--- src/rtl/debug_view_seq_if.sv ---
// Read-address bus toward the debug sources and the captured display word toward the 7-seg driver.
// The master side (sequencer) drives the address, source index and display fields; the slave side returns read data.
interface debug_view_seq_if #(
  parameter int N_SRC  = 4,
  parameter int DATA_W = 32,
  parameter int ADDR_W = 5
);
  localparam int SRC_W = (N_SRC > 1) ? $clog2(N_SRC) : 1;

  logic [ADDR_W-1:0]       rd_addr_o;
  logic [SRC_W-1:0]        rd_src_o;
  logic [N_SRC*DATA_W-1:0] rd_data_i;
  logic [DATA_W-1:0]       disp_data_o;
  logic [ADDR_W-1:0]       disp_addr_o;
  logic                    disp_valid_o;

  modport master (
    output rd_addr_o, rd_src_o, disp_data_o, disp_addr_o, disp_valid_o,
    input  rd_data_i
  );

  modport slave (
    input  rd_addr_o, rd_src_o, disp_data_o, disp_addr_o, disp_valid_o,
    output rd_data_i
  );
endinterface

--- src/rtl/debug_view_seq.sv ---
// Debug-view sequencer: scans a read address through one of N_SRC sources and captures each word for display.
// Capture 1 clk after a tick/step; no backpressure. DVS_STEP_EN adds run/single-step control via step_i.
module debug_view_seq #(
  parameter int DIV_FAST   = 25,
  parameter int DIV_SLOW   = 27,
  parameter int N_SRC      = 4,
  parameter int DATA_W     = 32,
  parameter int ADDR_W     = 5,
  parameter int SCAN_DEPTH = 32
) (
  input  logic             clk,
  input  logic             rstn,
  input  logic             rate_i,
  input  logic [N_SRC-1:0] src_sel_i,
  input  logic             run_i,
  input  logic             step_i,
  output logic             tick_o,
  debug_view_seq_if.master bus
);
  localparam int SRC_W = (N_SRC > 1) ? $clog2(N_SRC) : 1;

  logic [DIV_SLOW:0] presc;
  logic              sel_bit;
  logic              sel_q;
  logic [SRC_W-1:0]  dec_idx;
  logic              src_chg;
  logic              adv;
  logic              cap;

  // Tick is the rising edge of the chosen prescaler bit; a rate switch may cost one spurious tick.
  assign sel_bit = rate_i ? presc[DIV_SLOW] : presc[DIV_FAST];
  assign tick_o  = sel_bit & ~sel_q;

  always_ff @(posedge clk or negedge rstn) begin
    if (!rstn) begin
      presc <= '0;
      sel_q <= 1'b0;
    end else begin
      presc <= presc + 1'b1;
      sel_q <= sel_bit;
    end
  end

  // Zero or multi-hot selects fall back to source 0.
  always_comb begin
    dec_idx = '0;
    if ($countones(src_sel_i) == 1) begin
      for (int k = 0; k < N_SRC; k++) begin
        if (src_sel_i[k]) dec_idx = SRC_W'(k);
      end
    end
  end

  assign src_chg = (dec_idx != bus.rd_src_o);

`ifdef DVS_STEP_EN
  logic [2:0] step_sync;
  logic       step_p;

  assign step_p = step_sync[1] & ~step_sync[2];
  assign adv    = run_i ? tick_o : step_p;

  always_ff @(posedge clk or negedge rstn) begin
    if (!rstn) step_sync <= '0;
    else       step_sync <= {step_sync[1:0], step_i};
  end
`else
  logic unused_step_ctrl;
  assign unused_step_ctrl = step_i ^ run_i;
  assign adv = tick_o;
`endif

  // A source change takes priority over a coincident advance.
  assign cap = adv & ~src_chg;

  always_ff @(posedge clk or negedge rstn) begin
    if (!rstn) begin
      bus.rd_addr_o    <= '0;
      bus.rd_src_o     <= '0;
      bus.disp_data_o  <= '0;
      bus.disp_addr_o  <= '0;
      bus.disp_valid_o <= 1'b0;
    end else begin
      bus.disp_valid_o <= cap;
      if (src_chg) begin
        bus.rd_src_o  <= dec_idx;
        bus.rd_addr_o <= '0;
      end else if (cap) begin
        bus.disp_data_o <= bus.rd_data_i[bus.rd_src_o*DATA_W +: DATA_W];
        bus.disp_addr_o <= bus.rd_addr_o;
        if (bus.rd_addr_o == ADDR_W'(SCAN_DEPTH-1)) bus.rd_addr_o <= '0;
        else                                        bus.rd_addr_o <= bus.rd_addr_o + 1'b1;
      end
    end
  end
endmodule

--- src/flat_wrapper.sv ---
// flat-port wrapper written by rule: the top's interface ports become plain ports
module debug_view_seq_flat 
#(
  parameter int DIV_FAST   = 25,
  parameter int DIV_SLOW   = 27,
  parameter int N_SRC      = 4,
  parameter int DATA_W     = 32,
  parameter int ADDR_W     = 5,
  parameter int SCAN_DEPTH = 32
)
  (clk, rstn, rate_i, src_sel_i, run_i, step_i, tick_o, bus_rd_addr_o, bus_rd_src_o, bus_disp_data_o, bus_disp_addr_o, bus_disp_valid_o, bus_rd_data_i);
  debug_view_seq_if #(.N_SRC(N_SRC), .DATA_W(DATA_W), .ADDR_W(ADDR_W)) bus_i ();
  input  logic clk;
  input  logic rstn;
  input  logic rate_i;
  input  logic [N_SRC-1:0] src_sel_i;
  input  logic run_i;
  input  logic step_i;
  output logic tick_o;
  output wire logic [$bits(bus_i.rd_addr_o)-1:0] bus_rd_addr_o;
  output wire logic [$bits(bus_i.rd_src_o)-1:0] bus_rd_src_o;
  output wire logic [$bits(bus_i.disp_data_o)-1:0] bus_disp_data_o;
  output wire logic [$bits(bus_i.disp_addr_o)-1:0] bus_disp_addr_o;
  output wire logic [$bits(bus_i.disp_valid_o)-1:0] bus_disp_valid_o;
  input wire logic [$bits(bus_i.rd_data_i)-1:0] bus_rd_data_i;
  assign bus_rd_addr_o = bus_i.rd_addr_o;
  assign bus_rd_src_o = bus_i.rd_src_o;
  assign bus_disp_data_o = bus_i.disp_data_o;
  assign bus_disp_addr_o = bus_i.disp_addr_o;
  assign bus_disp_valid_o = bus_i.disp_valid_o;
  assign bus_i.rd_data_i = bus_rd_data_i;
  debug_view_seq #(.DIV_FAST(DIV_FAST), .DIV_SLOW(DIV_SLOW), .N_SRC(N_SRC), .DATA_W(DATA_W), .ADDR_W(ADDR_W), .SCAN_DEPTH(SCAN_DEPTH)) u_core (.clk(clk), .rstn(rstn), .rate_i(rate_i), .src_sel_i(src_sel_i), .run_i(run_i), .step_i(step_i), .tick_o(tick_o), .bus(bus_i));
endmodule
--- config.mk ---
export PLATFORM = asap7
export DESIGN_NAME = debug_view_seq_flat
export DESIGN_NICKNAME = d
export VERILOG_FILES = /design/src/rtl/debug_view_seq_if.sv /design/src/rtl/debug_view_seq.sv /design/src/flat_wrapper.sv
export SDC_FILE = /design/constraint.sdc
export NUM_CORES = 1
export LEC_CHECK = 0
export CORE_UTILIZATION = 57
export CORNER = BC
export CTS_CLUSTER_SIZE = 8
export DETAILED_ROUTE_END_ITERATION = 10
export DONT_BUFFER_PORTS = 1
export PLACE_DENSITY_LB_ADDON = 0.12
export SLEW_MARGIN = 25
export SYNTH_ARGS = -nofsm -noshare
export SYNTH_HDL_FRONTEND = slang
export SYNTH_SLANG_ARGS = --single-unit
--- constraint.sdc ---
# times in ps, capacitances in fF
create_clock -name clk -period 230 [get_ports clk]
set_input_delay 69 -clock clk [delete_from_list [all_inputs] [get_ports clk]]
set_output_delay 69 -clock clk [all_outputs]
set_load 0.5 [all_outputs]
==> results of run 1 <==
==> cells by family after synthesis <==
family	synth area share, %
other	0.0658
AO/OA/AOI/OAI	20.2
AND/OR/NAND/NOR	21.2
flip-flops	42.2
buffers and inverters	11.0
XOR/XNOR	5.35
==> metal layers <==
metal	vias up	routed length (um)
M6	0	0
M2	2465	445
M1	1738	-
M4	93	189
M7	-	0
M3	352	586
M5	0	83
==> synthesized netlist by cell type (2+ instances only) <==
master                     n
NOR2x1_ASAP7_75t_R         6
BUFx2_ASAP7_75t_R         27
XNOR2x2_ASAP7_75t_R        4
OR5x1_ASAP7_75t_R          3
OA211x2_ASAP7_75t_R       64
BUFx3_ASAP7_75t_R          2
OR3x1_ASAP7_75t_R         42
XOR2x2_ASAP7_75t_R        16
INVx1_ASAP7_75t_R        113
AND2x2_ASAP7_75t_R        11
AOI21x1_ASAP7_75t_R        4
AND3x1_ASAP7_75t_R         5
OR2x2_ASAP7_75t_R          5
OR4x1_ASAP7_75t_R          7
DFFASRHQNx1_ASAP7_75t_R   74
NAND2x1_ASAP7_75t_R       71
OR3x4_ASAP7_75t_R          3
OA21x2_ASAP7_75t_R         6
OAI21x1_ASAP7_75t_R       39
==> path summary, 6_finish.rpt <==
kind / end / slack (ps) / cells after the start
worst min-delay path: u_core.bus.disp_data_o[23]$_DFFE_PN0P_ / 5 / 0
worst max-delay path: tick_o / 6 / 4
worst min register to register: u_core.bus.disp_data_o[25]$_DFFE_PN0P_ / 38 / 1
worst max register to register: u_core.presc[27]$_DFF_PN0_ / 11 / 6
max in group asynchronous: u_core.bus.disp_data_o[10]$_DFFE_PN0P_ / 198 / 0
min in group clk: u_core.sel_q$_DFF_PN0_ / 23 / 2
==> registers in the layout, indices dropped and copies added (netlist names) <==
register / flops
u_core.bus.rd_addr_o: 5
u_core.bus.disp_addr_o: 5
u_core.sel_q: 1
u_core.presc: 28
u_core.bus.disp_data_o: 32
u_core.bus.disp_valid_o: 1
u_core.bus.rd_src_o: 2
==> critical path, cell delays in order, from the launching register on <==
cell,delay [ps]
DFFASRHQNx1_ASAP7_75t_R,44
AND2x2_ASAP7_75t_R,20
AO211x2_ASAP7_75t_R,18
BUFx3_ASAP7_75t_R,16
INVx1_ASAP7_75t_R,10
==> area by class of cell <==
class / count / area (um2)
flip-flops and latches: 74 / 28.1
repair buffers: 29 / 2.87
multi-input cells: 293 / 31.1
fillers: 651 / 38.9
inverters: 114 / 5.00
tie cells: 74 / 3.24
well taps: 78 / 2.27
clock buffers: 11 / 1.27
clock inverters: 5 / 0.437
==> report_power, final <==
group | internal, mW | switching, mW | total (mW)
Clock | 0.146 | 0.181 | 0.327
Sequential | 0.460 | 0.0623 | 0.522
Combinational | 0.124 | 0.129 | 0.253
Total | 0.729 | 0.372 | 1.10
==> timing repair <==
| action | in CTS | in global routing |
|---|---|---|
| setup buffers | 0 | 3 |
| endpoints found under the setup margin | 1 | 1 |
| hold endpoints to repair | 0 | 1 |
| hold buffers | 0 | 1 |
==> results.txt, run 1 <==
Dividing the detail-routed wire length by the instance count gives 1.92 um. The share of synthesized flip-flops with an asynchronous set or reset is 100%, and the final design area excluding fillers is 74.2 um2. Across all layers, the routed design uses 4648 vias.

Count of warnings emitted by yosys: 1. The die is 12.8 um wide. Count of endpoints failing hold in the final timing report: 0. After clock tree synthesis, the clock-pin slew on the worst setup and hold paths is 19 ps. The core region is 113 um2. STA classifies the critical path startpoint as a flop.

The cell sitting at the root of the clock tree is a BUFx4_ASAP7_75t_R. In the final timing run, aggregate negative setup slack is 0 ps. Number of global-route vias before repair: 4595. TritonCTS built the clock tree. After legalization and detailed placement, the total HPWL measured 1020 um. The count of TritonRoute iterations in the first routing pass is 3, and the ratio of final minimum period to clock period is 97.5%.

The power after layout was 1.10 mW; the number of port buffers was 0. Wires add up to 1310 um. At the pin with the least slew margin, the transition time is 87.9 ps. The worst flop-to-flop path startpoint is u_core.presc[3]$_DFF_PN0_.

Data arrival time of the critical path: 155 ps. Largest area contributor in the synthesized netlist: DFFASRHQNx1_ASAP7_75t_R. The utilization after layout was 65.6%; the power per unit of standard cell area was 14800 mW/mm2. A synthesized cell averages 0.130 um2.

The number of slew-limit violations in the final report is 0, and the clock net sink count is 74. The count of cells in the finished layout, fillers not included, comes to 678. The global-route M4 utilization is 5.32%. Among all flip-flop cells after synthesis, the most frequent one is DFFASRHQNx1_ASAP7_75t_R.

The run gives 72.5% as the worst slew slack as a fraction of its limit. The number of gates resized after CTS was 0. The floorplan step defined a die boundary enclosing 164 um2.

The critical path starts at u_core.presc[27]$_DFF_PN0_. From synthesis to final layout, the design area changed by 11.7%. For the fmax, the log shows 4460 MHz. The tool flagged a number of max-cap violations equal to 0. Leakage power: 37.0 nW. The run finished with clean final reports. Global-route wire length before repair: 2090 um. The tools report the cell count after placement as 659.

The kind of end point of the critical path was an output port. The initial utilization of the core area, before any placement, comes to 58.7%. From bottom edge to top edge, the die measures 12.8 um. Entering global routing, the biggest net connects 75 pins.

The library cell used most frequently in the layout, excluding fill and tap cells, is INVx1_ASAP7_75t_R. The first routing iteration left 122 violations. Summing every instance area after synthesis gives 66.5 um2. The number of distinct standard cells referenced by the synthesized netlist is 29, and the data required time of the critical path is 161 ps. Hold timing on the final database bottoms out at a slack of 4.74 ps. Overall fraction of global-route tracks in use: 9.78%. The most heavily used metal layer in global routing is M2. For this design the top-level I/O count stands at 183. The run gives 6.64 mV as the maximum VDD drop. The repair_antennas step left the layout with diodes totalling 0. The class of the worst hold path was input port to asynchronous set/reset pin.

Global routing used 18.4% of the available M3 tracks. After detailed routing, the number of remaining DRC violations is 0. In this run the number of H-tree levels came out at 3.

The synthesized instance count was 512; the final setup slack of the worst path was 5.65 ps. The post-route netlist has 26.3% of its cells at a drive strength greater than 1. The logs give 0 for the antenna violation net count after detailed routing and 2 for the number of buffers on the longest clock path.

The logs give 20.2% for the M2 track demand over resource in global routing and 42.2% for the sequential share of the synthesized area. The number of nets in the layout was 732; the number of buffers added by the clock tree synthesis step was 9. Yosys attributes the largest share of cell area to DFFASRHQNx1_ASAP7_75t_R (42%), OA211x2_ASAP7_75t_R (11%), NAND2x1_ASAP7_75t_R (9.3%). In the layout the commonest cells are INVx1_ASAP7_75t_R (113), DFFASRHQNx1_ASAP7_75t_R (74), TIEHIx1_ASAP7_75t_R (74). Post-route clock skew: 2.98 ps.

The smallest clock period supported by the final layout is computed as 224 ps. Vias per cell: 6.86. Of the post-synthesis cell area, the dominant cell type holds 42.2%. The congestion estimate from routability-driven global placement came to 0.575. After floorplanning, the core was divided into 39 placement rows. The total cell area at the placement stage is 72.3 um2, and the final number of setup-violating endpoints is 0.

Global routing finished with a remaining overflow of 0. The worst-case setup slack after placement was -5.90 ps. The critical path is of the flop to output port type. Largest driver fanout on the critical path: 5. The post-synthesis sequential element count works out to 74. At the later pin of the worst-skew pair, clock insertion delay measures 47 ps.
Note: power is estimated with default switching activity, not from simulation.
==> inputs of run 2 (changes only) <==
--- a/config.mk
+++ b/config.mk
@@ -5,12 +5,13 @@
 export SDC_FILE = /design/constraint.sdc
 export NUM_CORES = 1
 export LEC_CHECK = 0
-export CORE_UTILIZATION = 57
+export ABC_AREA = 1
+export CORE_UTILIZATION = 58
 export CORNER = BC
 export CTS_CLUSTER_SIZE = 8
 export DETAILED_ROUTE_END_ITERATION = 10
 export DONT_BUFFER_PORTS = 1
-export PLACE_DENSITY_LB_ADDON = 0.12
+export PLACE_DENSITY = 0.91
 export SLEW_MARGIN = 25
 export SYNTH_ARGS = -nofsm -noshare
 export SYNTH_HDL_FRONTEND = slang
==> results.txt, run 2 <==
The minimum clock period is 225 ps (+0.420 ps), and the area added between synthesis and finish is 7.03%. The run gives 0 (unchanged) as the antenna violation net count after detailed routing. The slowest stage cell on the critical path was DFFASRHQNx1_ASAP7_75t_R.

The logs give 3.12 ps (+0.132 ps) for the post-route clock skew and 825 (+13%) for the number of nets in the layout. For the sequential share of the synthesized area, the log shows 35.0% (-7.2 points). The fmax is 4450 MHz (-0.19%), and the largest net degree at the start of global routing is 75 (unchanged). The total overflow reported by the global router is 0 (unchanged). The wire length on M3 was 757 um (+29%); the clock slew at the register clock pins of the worst setup and hold paths was 16 ps (-2 ps).

The post-synthesis instance area was 80.2 um2 (+21%). Count of TritonRoute iterations in the first routing pass: 4 (+1). The final number of setup-violating endpoints is 0 (unchanged).

The flow ran to the end, and the final reports show no timing, DRC or antenna violations. Utilization after layout: 63.1% (-2.5 points). The min-delay analysis places its worst path in the category input port to asynchronous set/reset pin. The fraction of final layout cells with drive strength greater than 1 is 16.5% (-9.9 points), and the post-route non-filler standard cell count is 779 (+15%). The global-route wire length before repair was 2490 um (+19%). The cell at the root of the clock tree was BUFx4_ASAP7_75t_R. Overall die width: 13.8 um (+7.5%). The count of endpoints failing hold in the final timing report is 0 (unchanged).

The worst-margin pin slew works out to 142 ps (+54.0 ps). The overall via count from detail_route is 5462 (+18%). The share of the synthesized area in the top cell type was 35.0% (-7.2 points); the vias per cell was 7.01 (+2.3%). The worst slew slack as a fraction of its limit is 55.7% (-17 points). The tools report the routed length on M2 as 499 um (+12%). The share of synthesized flip-flops with an asynchronous set or reset works out to 100% (unchanged).

The post-synthesis sequential element count works out to 74 (unchanged). The placed wire-length estimate was 1270 um (+24%); the number of buffers added by the clock tree synthesis step was 9 (unchanged). The run gives 41.9 nW (+13%) as the leakage power. The run gives 59.0% (+0.25 points) as the effective utilization at floorplan. Leaving out fill and tap cells, the most frequent cell in the layout is INVx1_ASAP7_75t_R. For the number of inserted filler cells in the final layout, the log shows 672 (+3.2%). In the synthesized netlist the dominant register cell turns out to be DFFASRHQNx1_ASAP7_75t_R. The iteration-0 DRC count of the detailed router is 54 (-56%), and the y dimension of the die is 13.8 um (+7.5%). The maximum VDD drop came out at 4.85 mV (-27%).

The H-tree depth was 3 (unchanged); the global placer's final weighted congestion was 0.579 (+0.63%). The run gives 0 (unchanged) as the number of slew-limit violations in the final report. The core footprint was 136 um2 (+20%). The wire length on M4 came out at 217 um (+15%). The number of flip-flops under the largest register name was 32 (unchanged); the accumulated negative setup slack was 0 ps (unchanged).

The number of global-route vias before repair came out at 5170 (+13%). Clock net sink count: 74 (unchanged). TritonCTS built the clock tree.

By count the netlist is led by INVx1_ASAP7_75t_R (99), AO21x1_ASAP7_75t_R (97), DFFASRHQNx1_ASAP7_75t_R (74). The largest driver fanout on the critical path came out at 32 (+27). Yosys instantiated no cell more often than INVx1_ASAP7_75t_R. The critical path is of the flop to flop type. The logs give 47 ps (about the same) for the insertion delay of the later-clocked pin in the worst-skew pair and 0 (unchanged) for the count of hold-fix buffers inserted at cts.

The largest area contributor in the synthesized netlist is DFFASRHQNx1_ASAP7_75t_R. The wire length reported by the detailed router was 1580 um (+21%); the count of cells along the worst register-to-register path was 8 (+2). In the final layout, the registers with the most flip-flops are u_core.bus.disp_data_o: 32 flops, u_core.presc: 28 flops. The critical path goes through INVx2 > OA21x2 > NAND2x2 > BUFx3 > BUFx6f > BUFx3 > OAI21x1 > NAND2x1.

Number of rows created at floorplan: 43 (+10%). For the data arrival time of the critical path, the log shows 258 ps (+103 ps). The number of distinct standard cells referenced by the synthesized netlist is 31 (+6.9%).

The average footprint of a synthesized cell was 0.128 um2 (-1.1%); the overall fraction of global-route tracks in use was 10.0% (+0.26 points). Ratio of final minimum period to clock period: 97.7% (+0.18 points). The power per unit of standard cell area came out at 13800 mW/mm2 (-7.1%). The tools report the data required time of the critical path as 264 ps (+103 ps). Kind of end point of the critical path: a flop. The number of buffers on the longest clock path was 2 (unchanged); the count of warnings emitted by yosys was 1 (unchanged). The post-detailed-route DRC marker count was 0 (unchanged). The startpoint type of the worst setup path is a flop. Detail-routed net length per standard cell: 2.02 um (+5.0%).

The area of the die was 189 um2 (+16%); the number of port buffers was 0 (unchanged). By instance count, the cell type seen most on the critical path is BUFx3_ASAP7_75t_R. The boundary pin count was 183 (unchanged). Yosys attributes the largest share of cell area to DFFASRHQNx1_ASAP7_75t_R (35%), AO21x1_ASAP7_75t_R (11%), NAND3x1_ASAP7_75t_R (8.6%). The cell count after placement was 760 (+15%); the number of antenna cells inserted was 0 (unchanged).

The register with the most flip-flops in the final layout is u_core.bus.disp_data_o. The peak per-stage delay on the critical path was 49 ps (+5 ps); the synthesized instance count was 625 (+22%). For the number of max-cap violations, the log shows 0 (unchanged).

Leaving out fill and tap cells, the most frequent cells in the layout are INVx1_ASAP7_75t_R (98), AO21x1_ASAP7_75t_R (97), DFFASRHQNx1_ASAP7_75t_R (74), TIEHIx1_ASAP7_75t_R (74), NAND2x1_ASAP7_75t_R (55).
## run 2: changes by cell type after synthesis, moves of 11 or more
cell,previous run,this run
NAND3x1_ASAP7_75t_R,0,43
NOR2x1_ASAP7_75t_R,6,33
INVx1_ASAP7_75t_R,113,99
AO21x1_ASAP7_75t_R,1,97
AND2x2_ASAP7_75t_R,11,44
OR3x1_ASAP7_75t_R,42,0
AND3x1_ASAP7_75t_R,5,16
NAND2x1_ASAP7_75t_R,71,55
AOI21x1_ASAP7_75t_R,4,36
OA211x2_ASAP7_75t_R,64,0
## run 2: power by group
part | internal (mW) | switching [mW]
Combinational | 0.146 | 0.242
Clock | 0.180 | 0.163
Sequential | 0.432 | 0.0223
Total | 0.757 | 0.427
## run 2: kinds of logic (layout without fill, tap and decap cells)
logic type / after synthesis / after routing / synth area share (%)
other: 1 / 74 / 0.0545
and+or+nand+nor: 209 / 209 / 27.4
buffers and inverters: 141 / 136 / 10.6
AOI/OAI and AO/OA: 173 / 173 / 21.6
xor gates and xnor gates: 27 / 27 / 5.43
DFF: 74 / 74 / 35.0
## run 2: worst paths after layout
path / start / end / slack (ps)
min in group clk: src_sel_i[3] / u_core.bus.rd_src_o[1]$_DFFE_PN0P_ / 28
min: rstn / u_core.presc[19]$_DFF_PN0_ / 4
min reg2reg: u_core.presc[0]$_DFF_PN0_ / u_core.presc[0]$_DFF_PN0_ / 37
max reg2reg: u_core.presc[25]$_DFF_PN0_ / u_core.bus.disp_data_o[6]$_DFFE_PN0P_ / 5
max in group asynchronous: rstn / u_core.bus.disp_data_o[10]$_DFFE_PN0P_ / 192
max: u_core.presc[25]$_DFF_PN0_ / u_core.bus.disp_data_o[6]$_DFFE_PN0P_ / 5
## run 2: what timing repair did
item	CTS	global route
gates cloned	0	1
pin swaps	0	1
setup endpoints to repair	1	1
gates resized for setup	1	2
setup buffers	0	2
## run 2: metrics by stage
stage | setup WS [ps] | instance area [um2] | hold slack [ps] | total power, mW
after floorplan | 8.78 | 83.4 | 35.0 | 0.829
after global placement | 18.1 | 83.8 | 36.6 | 0.842
after detailed placement | 15.8 | 83.8 | 38.2 | 0.852
after CTS | 1.38 | 85.6 | 2.89 | 1.19
after global routing | -0.0923 | 85.9 | 0.790 | 1.22
final | 5.23 | 85.9 | 3.60 | 1.18
## run 2: layout make-up
class | instances | area, um2 | share of cell area [%]
clock buffer | 15 | 1.72 | 2.00
clock inverter | 1 | 0.0729 | 0.0849
inverter | 103 | 4.65 | 5.42
multi-input combinational | 409 | 43.7 | 50.8
sequential | 74 | 28.1 | 32.7
tap | 86 | 2.51 | 2.92
tie | 74 | 3.24 | 3.77
timing repair buffer | 16 | 1.92 | 2.24
timing repair inverter | 1 | 0.0583 | 0.0679
## run 2: routing by layer
| metal | GRT usage (%) | vias to the layer above | part of all wire [%] |
|---|---|---|---|
| M1 | - | 2043 | - |
| M2 | 20.7 | 2852 | 32 |
| M3 | 20.1 | 452 | 48 |
| M4 | 4.72 | 112 | 14 |
| M5 | 3.96 | 3 | 6.1 |
| M6 | 0 | 0 | 0.19 |
| M7 | 0 | - | 0 |
## run 2: critical path: cells and delay by family, from the launching register on
family	cells	cell delay (ps)
DFF	1	49
AOI/OAI and AO/OA	2	32
buffers and inverters	4	80
and+or+nand+nor	2	28
==> inputs of run 3 (changes only) <==
==> constraint.sdc (replaced) <==
# times in ps, capacitances in fF
create_clock -name clk -period 230 [get_ports clk]
set_input_delay 69 -clock clk [delete_from_list [all_inputs] [get_ports clk]]
set_output_delay 69 -clock clk [all_outputs]
set_load 1 [all_outputs]
==> results.txt, run 3 (synthesis gave the netlist of run 2 again) <==
Detail-routed net length per standard cell: 1.97 um (-2.4%). Area of the die: 189 um2 (unchanged). For the number of nets in the layout, the log shows 823 (-0.24%). The run gives 0 (unchanged) as the final number of setup-violating endpoints.

For the portion of total power attributed to combinational logic, the log shows 34.4% (+1.7 points). Leaving out fill and tap cells, the most frequent cell in the layout is INVx1_ASAP7_75t_R. The overall fraction of global-route tracks in use was 9.97% (-0.062 points); the number of port buffers was 0 (unchanged). The number of slew-limit violations in the final report was 0 (unchanged). The logs give 46 ps (about the same) for the insertion delay of the later-clocked pin in the worst-skew pair and 2.60 ps (-0.519 ps) for the post-route clock skew. Number of antenna cells inserted: 0 (unchanged). Clock tree synthesis selected as its root buffer the cell BUFx4_ASAP7_75t_R. The power dissipated by switching net loads is 437 uW (+2.2%). The core footprint came out at 136 um2 (unchanged).

The leakage power came out at 41.4 nW (-0.96%). The worst setup path is launched from a flop. The fmax was 4430 MHz (-0.47%); the portion of total power attributed to sequential cells was 39.2% (+0.9 points).

Kind of end point of the critical path: a flop. The worst-margin pin slew is 176 ps (+34.5 ps). u_core.bus.disp_data_o holds more flip-flops than any other register. The y dimension of the die came out at 13.8 um (unchanged). The data required time of the critical path came out at 272 ps (+8 ps). The logs give 719 uW (-5.0%) for the internal power component and 26.4% (-2.5 points) for the clock network fraction of design power. The run gives 5302 (-2.9%) as the overall via count from detail_route. The power per unit of standard cell area is 13500 mW/mm2 (-1.9%). The maximum VDD drop was 5.52 mV (+14%); the H-tree depth was 3 (unchanged). Placed wire-length estimate: 1230 um (-3.1%).

The type of the setup path with the least slack was flop to flop. For the setup slack of the most critical reg-to-reg path, the log shows 4 ps (about the same). The ratio of final minimum period to clock period is 98.2% (+0.46 points), and the number of global-route vias before repair is 5027 (-2.8%). Post-detailed-route DRC marker count: 0 (unchanged). The largest registers in the layout are u_core.bus.disp_data_o: 32 flops, u_core.presc: 28 flops. The number of buffers on the longest clock path was 2 (unchanged); the total overflow reported by the global router was 0 (unchanged). The logs give 268 ps (+10 ps) for the data arrival time of the critical path and 775 (-0.51%) for the post-route non-filler standard cell count. The run gives 75 (+39%) as the iteration-0 DRC count of the detailed router. Count of TritonRoute iterations in the first routing pass: 3 (-1). The number of buffers added by the clock tree synthesis step was 9 (unchanged); the switching share of power was 37.8% (+1.7 points).

The number of rows created at floorplan was 43 (unchanged); the largest driver fanout on the critical path was 65 (+100%). The number of max-cap violations came out at 0 (unchanged). The worst-case setup slack after placement came out at 14.6 ps (-1.20 ps).

The tools report the antenna violation net count after detailed routing as 0 (unchanged). Compared with the post-synthesis result, the final layout area differs by 6.47%. The run finished with clean final reports. The worst slew slack as a fraction of its limit is 44.9% (-11 points), and the minimum clock period is 226 ps (+1.07 ps).

TritonCTS built the clock tree. The logs give 59.0% (unchanged) for the effective utilization at floorplan and 758 (-0.26%) for the cell count after placement. The vias per cell was 6.84 (-2.4%); the largest net degree at the start of global routing was 75 (unchanged).

The clock slew at the register clock pins of the worst setup and hold paths was 16 ps (about the same). In the layout the commonest cells are INVx1_ASAP7_75t_R (98), AO21x1_ASAP7_75t_R (97), DFFASRHQNx1_ASAP7_75t_R (74), TIEHIx1_ASAP7_75t_R (74), NAND2x1_ASAP7_75t_R (55). The startpoint identified for the worst register-to-register timing path is u_core.bus.rd_src_o[0]$_DFFE_PN0P_.

The global placer's final weighted congestion was 0.582 (+0.52%); the clock net sink count was 74 (unchanged). The logs give 0 (unchanged) for the count of endpoints failing hold in the final timing report and 2480 um (-0.52%) for the global-route wire length before repair. The fraction of final layout cells with drive strength greater than 1 is 16.0% (-0.49 points), and the final setup slack of the worst path is 4.16 ps (-1.07 ps). The path class of the tightest hold or removal check is input port to asynchronous set/reset pin.

The overall die width is 13.8 um (unchanged), and the wire length reported by the detailed router is 1530 um (-2.9%). The critical path starts at u_core.bus.rd_src_o[0]$_DFFE_PN0P_. The boundary pin count is 183 (unchanged), and the number of flip-flops under the largest register name is 32 (unchanged).
run 3: changes by cell type in the layout (fill, tap and decap cells not counted):
cell	delta
BUFx3_ASAP7_75t_R	-2
BUFx12_ASAP7_75t_R	-1
BUFx2_ASAP7_75t_R	-1
INVx2_ASAP7_75t_R	-1
INVx4_ASAP7_75t_R	+1
run 3: stage by stage:
step / hold slack [ps] / total power, mW / setup TNS [ps] / instance area [um2] / utilization [%]
2_1_floorplan: 35.0 / 0.842 / 0 / 83.4 / -
3_3_place_gp: 36.5 / 0.854 / 0 / 83.6 / 61.5
3_5_place_dp: 37.7 / 0.862 / 0 / 83.6 / 61.5
4_1_cts: 2.54 / 1.16 / 0 / 85.1 / 62.6
5_1_grt: 0.226 / 1.20 / -0.569 / 85.4 / 62.8
6_report: 4.32 / 1.16 / 0 / 85.4 / 62.8
run 3: final cells by class:
class / count / area (um2)
clock buffer: 12 / 1.34
clock inverter: 2 / 0.160
fill: 651 / 50.6
inverter: 103 / 4.65
multi-input combinational: 409 / 43.7
sequential: 74 / 28.1
tap: 86 / 2.51
tie: 74 / 3.24
timing repair buffer: 15 / 1.82
run 3: layer usage:
| metal | routed length (um) | global-route usage (%) | vias to the layer above |
|---|---|---|---|
| M6 | 0 | 0 | 0 |
| M4 | 201 | 5.12 | 107 |
| M3 | 730 | 19.8 | 404 |
| M5 | 83 | 3.22 | 0 |
| M7 | 0 | 0 | - |
| M1 | - | - | 2036 |
| M2 | 514 | 21.0 | 2755 |
run 3: final timing paths:
check	end	cells past startpoint
setup / recovery	u_core.bus.disp_data_o[6]$_DFFE_PN0P_	6
max in group asynchronous	u_core.presc[19]$_DFF_PN0_	1
hold reg to reg	u_core.presc[0]$_DFF_PN0_	0
setup reg to reg	u_core.bus.disp_data_o[6]$_DFFE_PN0P_	6
min in group clk	u_core.sel_q$_DFF_PN0_	1
hold / removal	u_core.presc[24]$_DFF_PN0_	0
run 3: what timing repair did:
action / in CTS / in global routing
hold buffers: 0 / 1
endpoints found under the hold margin: 0 / 1
gates cloned: 0 / 0
setup buffers: 0 / 2
setup endpoints to repair: 1 / 1
pin swaps: 0 / 0
gates resized for setup: 1 / 2
run 3: critical path, cell delays in order (launching register included):
cell and delay, ps:
DFFASRHQNx1_ASAP7_75t_R 49, BUFx6f_ASAP7_75t_R 25, AO21x1_ASAP7_75t_R 39, AO21x1_ASAP7_75t_R 16
AND2x2_ASAP7_75t_R 16, NAND3x1_ASAP7_75t_R 14, NAND2x1_ASAP7_75t_R 8
run 3: power by group through the flow:
stage | clock (mW) | combinational, mW | sequential, mW
final | 0.305 | 0.398 | 0.453
after CTS | 0.308 | 0.400 | 0.454
after global placement | 0 | 0.391 | 0.462
after detailed placement | 0 | 0.399 | 0.463
after floorplan | 0 | 0.381 | 0.460
after global routing | 0.322 | 0.420 | 0.456
